--- config.mk ---
export PLATFORM = ihp-sg13g2
export DESIGN_NAME = exmem_skid_buffer
export DESIGN_NICKNAME = d
export VERILOG_FILES = /design/src/rtl/exmem_skid_buffer.sv
export SDC_FILE = /design/constraint.sdc
export NUM_CORES = 1
export LEC_CHECK = 0
export BUFFER_PORTS_ARGS = -buffer_cell sg13g2_buf_2
export CORE_MARGIN = 20
export CORE_UTILIZATION = 32
export DETAILED_ROUTE_END_ITERATION = 8
export SYNTH_ARGS = -nofsm -noshare
export SYNTH_HDL_FRONTEND = slang
export SYNTH_SLANG_ARGS = --single-unit
--- constraint.sdc ---
create_clock -name clk -period 3.55 [get_ports clk]
set_input_delay 0.355 -clock clk [delete_from_list [all_inputs] [get_ports clk]]
set_output_delay 0.355 -clock clk [all_outputs]
set_load 0.1 [all_outputs]
--- src/rtl/exmem_skid_buffer.sv ---
// Two-entry EX/MEM elastic register: one-cycle latency, full throughput while mem_ready is high.
// A skid slot absorbs one in-flight entry under backpressure; ex_ready and mem_valid come straight from flops.
module exmem_skid_buffer #(
  parameter int DATA_W = 32,
  parameter int REG_W  = 5
) (
  input  logic              clk,
  input  logic              rst,
  input  logic              flush,
  input  logic              ex_valid,
  output logic              ex_ready,
  input  logic [DATA_W-1:0] ex_result,
  input  logic [DATA_W-1:0] ex_store_data,
  input  logic [REG_W-1:0]  ex_rd,
  input  logic              ex_regwrite,
  input  logic              ex_memread,
  input  logic              ex_memwrite,
  output logic              mem_valid,
  input  logic              mem_ready,
  output logic [DATA_W-1:0] mem_result,
  output logic [DATA_W-1:0] mem_store_data,
  output logic [REG_W-1:0]  mem_rd,
  output logic              mem_regwrite,
  output logic              mem_memread,
  output logic              mem_memwrite,
  output logic              fwd_en,
  output logic [REG_W-1:0]  fwd_rd,
  output logic [DATA_W-1:0] fwd_data
);

  typedef struct packed {
    logic [DATA_W-1:0] result;
    logic [DATA_W-1:0] store_data;
    logic [REG_W-1:0]  rd;
    logic              regwrite;
    logic              memread;
    logic              memwrite;
  } entry_t;

  typedef enum logic [1:0] {
    ST_EMPTY = 2'd0,
    ST_ONE   = 2'd1,
    ST_TWO   = 2'd2
  } state_t;

  state_t state_q, state_d;
  entry_t head_q, head_d;
  entry_t skid_q, skid_d;
  entry_t in_entry;
  logic   ex_ready_q, ex_ready_d;
  logic   accept, pop;

  // State and storage registers
  always_ff @(posedge clk or posedge rst) begin
    if (rst) begin
      state_q    <= ST_EMPTY;
      head_q     <= '0;
      skid_q     <= '0;
      ex_ready_q <= 1'b1;
    end else begin
      state_q    <= state_d;
      head_q     <= head_d;
      skid_q     <= skid_d;
      ex_ready_q <= ex_ready_d;
    end
  end

  // Next-state and datapath steering
  always_comb begin
    in_entry            = '0;
    in_entry.result     = ex_result;
    in_entry.store_data = ex_store_data;
    in_entry.rd         = ex_rd;
    // Writes to x0 are dropped here so forwarding never has to re-check them.
    in_entry.regwrite   = ex_regwrite & (ex_rd != '0);
    in_entry.memread    = ex_memread;
    in_entry.memwrite   = ex_memwrite;

    accept  = ex_valid & ex_ready_q;
    pop     = (state_q != ST_EMPTY) & mem_ready;

    state_d = state_q;
    head_d  = head_q;
    skid_d  = skid_q;

    if (flush) begin
      state_d = ST_EMPTY;
    end else begin
      case (state_q)
        ST_EMPTY: begin
          if (accept) begin
            head_d  = in_entry;
            state_d = ST_ONE;
          end
        end
        ST_ONE: begin
          if (accept && pop) begin
            head_d  = in_entry;
          end else if (accept) begin
            skid_d  = in_entry;
            state_d = ST_TWO;
          end else if (pop) begin
            state_d = ST_EMPTY;
          end
        end
        ST_TWO: begin
          if (pop) begin
            head_d  = skid_q;
            state_d = ST_ONE;
          end
        end
        default: state_d = ST_EMPTY;
      endcase
    end

    ex_ready_d = (state_d != ST_TWO);
  end

  // Outputs: all driven from registered state and the head entry
  always_comb begin
    ex_ready       = ex_ready_q;
    mem_valid      = (state_q != ST_EMPTY);
    mem_result     = head_q.result;
    mem_store_data = head_q.store_data;
    mem_rd         = head_q.rd;
    mem_regwrite   = head_q.regwrite;
    mem_memread    = head_q.memread;
    mem_memwrite   = head_q.memwrite;
    fwd_en         = mem_valid & head_q.regwrite & (head_q.rd != '0);
    fwd_rd         = head_q.rd;
    fwd_data       = head_q.result;
  end

endmodule

==> flow_summary.ini, run 1 <==
[status]
status = finished, violations left
failed_checks = max-fanout violations

[worst_hold_path]
hp-start = flush
hold_class = primary input to flip-flop

[synthesis]
avgSynthCellArea_um2 = 27.42
syn_inst = 452
synth_largest_area_cell = dfrbpq_1
yosysTopAreaCellShare = 0.5811
ys_warn_count = 1
syn-cell-area_um2 = 12390
synthTopCellsByArea = dfrbpq_1, mux2_1, buf_16, buf_1, buf_2
syn_nets = 529
synth_common_cells = mux2_1, dfrbpq_1, buf_1
seq_area_frac_synth = 0.5811
synth_top_flop_cell = dfrbpq_1
ys_ff_latch = 147
yosysMostFrequentCell = mux2_1
synth_cell_types = 23

[setup_path]
cpPeakStageDelay_ns = 0.26
critPathRequiredTime_ns = 3.79
path_delay_family = buffers and inverters
crit_path_end_kind = flip-flop
critPathKind = flip-flop to flip-flop
start_kind = flip-flop
slowest_stage = buf_1
worstPathCellList = nor2b_2, a22oi_1, a21oi_2, buf_2, buf_1, buf_1, mux2_1
cp_data_arrival_time_ns = 1.97
crit_buf_inv = 3
reg2reg_depth = 7
crit_top_cell = buf_1
critPathLaunch = state_q[1]
r2r_slack_ns = 1.82
cp_max_fo = 8
r2r_start = state_q[1]
r2r-end = fwd_data[7]
crit_end = fwd_data[7]
path_depth = 7

[grt]
grtUsagemetal4 = 0
antenna_found_initial = 0
top_usage_layer = Metal2
grt_util_metal3 = 0.09996
grt_pass1_wl_mm = 36.68
grt_usage = 0.05791
gr-total-overflow = 0
metal2_usage = 0.1350
grt_max_degree = 17
first_global_vias = 4852

[cts]
hold_buffers = 0
root_buffer = buf_8
cts_tree = built
cts_sinks = 147
path_clk_slew_ns = 0.03
cts_resized = 0
cts_made_buffers = 49
cts_buffer_depth = 3
htreeDepth = 5
cts_setup_buffers = 0
clk_latency_ns = 0.37

[power]
p_seq_frac = 0.456
total_power_mw = 6.475
pwr-share-comb = 0.243
p_per_area_nw_per_um2 = 430.4
peakVddDrop_uv = 7143
clkPwrFrac = 0.301
leakage_nw = 1550
p_sw_mw = 1.918
p_int_mw = 4.555
swShare = 0.2962

[layout]
register_area_um2 = 7201
drive_above_1_share = 0.3549
final_util = 0.3975
fill_cells = 2246
areaGrowthSynthToFinish_pct = 21.39
design_area_um2 = 15040
antenna_cells = 0
stdcell_count = 696
finalNetCount = 762
multi_input_area_um2 = 4119

[route]
wl_mm = 24.03
postRouteAntennaNets = 0
wl_per_cell_um = 34.52
vias = 4059
via_per_inst = 5.832
drc_errors = 0
drtIter0Drc = 140
drtPass1Iterations = 4

[sta]
fin_tns_setup_ns = 0
drv_fanout = 1
hold_viol = 0
min_period_ns = 1.728
rsz0062_at_grt = false
finClkSkew_ns = 0.006005
finalWorstSetupSlack_ns = 1.822
slew-limit-headroom = 0.8780
fin_crit_sh = 0.4867
fmax_ghz = 0.5788
hold_ws_ns = 0.1278
setup_viol = 0
worst_slew_pin_slew_ns = 0.3059
report.final.slew_viol_count = 0

[floorplan]
start_util = 0.3274
die_h_um = 236.8
tap_cells = 0
core.rowCount = 51
num_io_pins = 189
die_w_um = 236.8
coreArea_um2 = 37850
die_area_um2 = 56070

[placed_design]
hpwlAfterDp_mm = 18.78
dp.cells = 634
pre_cts_ws_ns = 1.650
placed_cell_area_um2 = 13470
globalplace.congestion = 0.5615
port-buffer-count = 188

[job]
maxCapViolCount = 0
-- power by group through the flow --
stage | registers, mW | logic [mW] | clock network [mW]
finish | 2.95 | 1.57 | 1.95
global route | 2.99 | 1.63 | 2.07
CTS | 2.96 | 1.59 | 1.98
detailed placement | 2.97 | 1.58 | 0
global placement | 2.96 | 1.58 | 0
floorplan | 3.55 | 0.726 | 0
-- state kept, by name, summed over array words and instances (netlist names) --
name and count:
skid_q 72, fwd_data 32, mem_memwrite 1, fwd_rd 5
mem_memread 1, state_q 2, ex_ready 1, mem_store_data 32
mem_regwrite 1
-- cells by family (layout without fill, tap and decap cells) --
logic type,after synthesis,in the layout,synth area share
AOI/OAI and AO/OA,7,7,0.005707
buffers and inverters,67,311,0.08653
DFF,147,147,0.5811
muxes,214,214,0.3136
and+or+nand+nor,17,17,0.01303
-- cell usage in the layout (no fill, tap or decap), types with 2 or more instances in the layout --
master    count
buf_8        33
buf_2       193
nor2b_2       2
inv_1        18
nand2_1       5
nor2_1        2
buf_16       16
mux2_1      212
o21ai_1       4
dfrbpq_1    147
mux2_2        2
buf_1        51
-- worst min-delay path by stage --
stage	end	slack [ns]	depth (start not counted)
CTS	state_q[0]	0.10	2
finish	state_q[0]	0.13	2
global route	state_q[0]	0.1	2
global placement	skid_q[2]	0.27	2
floorplan	skid_q[2]	0.26	2
detailed placement	skid_q[2]	0.28	2
-- area by class of cell --
type | instances | share of cell area
sequential | 147 | 0.4787
clock inverter | 13 | 0.004704
multi-input combinational | 238 | 0.2738
timing repair buffer | 244 | 0.1410
clock buffer | 49 | 0.09999
inverter | 5 | 0.001809
-- per-layer routing --
layer / wire length [µm] / vias to the layer above
Metal2: 12580 / 1888
Metal5: 0 / -
Metal4: 5 / 0
Metal1: - / 2167
Metal3: 11440 / 4
Power figures use the tool's default switching activity.
==> run 2: changes to the inputs <==
--- a/config.mk
+++ b/config.mk
@@ -5,6 +5,7 @@
 export SDC_FILE = /design/constraint.sdc
 export NUM_CORES = 1
 export LEC_CHECK = 0
+export ABC_AREA = 1
 export BUFFER_PORTS_ARGS = -buffer_cell sg13g2_buf_2
 export CORE_MARGIN = 20
 export CORE_UTILIZATION = 32
==> constraint.sdc (replaced) <==
create_clock -name clk -period 1.5 [get_ports clk]
set_input_delay 0.15 -clock clk [delete_from_list [all_inputs] [get_ports clk]]
set_output_delay 0.15 -clock clk [all_outputs]
set_load 0.1 [all_outputs]
==> flow_summary.ini, run 2 <==
[status]
status = finished, violations left
failed_checks = max-fanout violations

[placed_design]
hpwlAfterDp_mm = 19.93
dp.cells = 979
globalplace.congestion = 0.5715
port-buffer-count = 188
pre_cts_ws_ns = 0.3234

[setup_path]
cp_max_fo = 4
cp_data_arrival_time_ns = 1.15
critPathRequiredTime_ns = 1.35
r2r_slack_ns = 0.36
r2r_start = state_q[1]
cpPeakStageDelay_ns = 0.22
crit_buf_inv = 1
critPathLaunch = fwd_rd[2]
r2r-end = skid_q[45]
slowest_stage = dfrbpq_1
critPathKind = flip-flop to primary output
path_delay_family = flip-flops
worstPathCellList = nor3_1, a21oi_1, buf_2
reg2reg_depth = 8
crit_path_end_kind = primary output
start_kind = flip-flop

[floorplan]
tap_cells = 0
core.rowCount = 51
coreArea_um2 = 38030
die_area_um2 = 56470
die_h_um = 237.6
die_w_um = 237.6
num_io_pins = 189
start_util = 0.3287

[synthesis]
seq_area_frac_synth = 0.5761
syn-cell-area_um2 = 12500
synth_compound_gate_area_share = 0.1589
synth_common_cells = nand2_1, o21ai_1, dfrbpq_1
synthSimpleGateAreaFrac = 0.1404
synth_top_flop_cell = dfrbpq_1
avgSynthCellArea_um2 = 16.32
yosys.area_share.xor_xnor = 0
yosysMostFrequentCell = nand2_1
synth_largest_area_cell = dfrbpq_1
synth_comb_area_leader = compound AO/OA/AOI/OAI gates
syn_inst = 766
synthTopCellsByArea = dfrbpq_1, o21ai_1, nand2_1, inv_1, buf_16
ys_ff_latch = 147
synth_cell_types = 20
synthMuxAreaShare = 0
ys_warn_count = 1
syn_nets = 843
yosysTopAreaCellShare = 0.5761

[power]
p_per_area_nw_per_um2 = 869.6
leakage_nw = 1467
peakVddDrop_uv = 15590

[sta]
drv_fanout = 1
report.final.slew_viol_count = 0
fin_crit_sh = 0.8641
rsz0062_at_grt = false
finClkSkew_ns = 0.01166
fin_tns_setup_ns = 0
min_period_ns = 1.296
fmax_ghz = 0.7715
setup_viol = 0
worst_slew_pin_slew_ns = 0.2588
hold_viol = 0
hold_ws_ns = 0.03613
finalWorstSetupSlack_ns = 0.2038
slew-limit-headroom = 0.8968

[cts]
htreeDepth = 5
clk_latency_ns = 0.37
cts_buffer_depth = 3
cts_tree = built
path_clk_slew_ns = 0.03
cts_sinks = 147
cts_made_buffers = 49
root_buffer = buf_8
cts_setup_buffers = 0

[route]
wl_per_cell_um = 23.85
drtPass1Iterations = 4
vias = 5951
drtIter0Drc = 233
postRouteAntennaNets = 0
drc_errors = 0
via_per_inst = 5.342
wl_mm = 26.57

[layout]
drive_above_1_share = 0.2451
largest_reg_flops = 72
final_util = 0.4412
final_cell_mix = nand2_1, o21ai_1, buf_2, dfrbpq_1, inv_1
final_common_cell = nand2_1
top_register = skid_q
finalNetCount = 1180
antenna_cells = 0
stdcell_count = 1114
areaGrowthSynthToFinish_pct = 34.24

[grt]
grt_usage = 0.06135
grt_max_degree = 17
grt_pass1_wl_mm = 40.51
antenna_found_initial = 0
gr-total-overflow = 0
first_global_vias = 5988

[worst_hold_path]
hold_class = primary input to asynchronous set/reset pin

[job]
maxCapViolCount = 0
run 2: area by class of cell:
cell class | count | area [µm²]
sequential | 147 | 7201
clock buffer | 49 | 1504
inverter | 77 | 433.6
clock inverter | 13 | 70.76
fill | 2233 | 21250
multi-input combinational | 457 | 3741
timing repair buffer | 371 | 3828
run 2: per-stage QoR:
step | area (µm²) | power [mW]
final | 16780 | 14.59
after global routing | 16780 | 15.07
after CTS | 16760 | 14.67
after detailed placement | 14010 | 9.944
after global placement | 14010 | 9.905
after floorplan | 12500 | 9.291
run 2: worst max-delay path by stage:
stage	slack (ns)	to	cells after the start
floorplan	0.03	fwd_en	4
global placement	0.34	skid_q[56]	8
detailed placement	0.32	skid_q[48]	8
CTS	0.15	fwd_en	5
global route	0.07	fwd_en	3
finish	0.20	fwd_en	3
run 2: power by group:
group | switching, mW | internal (mW)
clock | 1.39 | 3.18
sequential | 0.330 | 6.42
combinational | 2.52 | 0.744
total | 4.24 | 10.3
run 2: routing by layer:
metal	vias up	routed length [µm]	GRT usage
Metal2	2660	14550	0.1521
Metal5	-	0	0
Metal3	52	11760	0.09890
Metal4	0	262	0
Metal1	3239	-	-
run 2: logic make-up (layout without fill, tap and decap cells):
kind of cell | Yosys count | after routing
compound gates | 219 | 219
buf+inv | 162 | 510
simple gates | 238 | 238
flops | 147 | 147
run 2: worst register-to-register path: stages (launching register included):
cell      delay (ns)
dfrbpq_1        0.23
inv_2           0.04
nand3_1         0.04
nand2b_1        0.08
buf_2           0.12
buf_1           0.18
buf_1           0.20
nand2_1         0.08
o21ai_1         0.04
run 2: what timing repair did:
item / 4_1_cts / 5_1_grt
gates resized for setup: 0 / 0
endpoints found under the hold margin: 72 / 1
hold buffers: 72 / 1
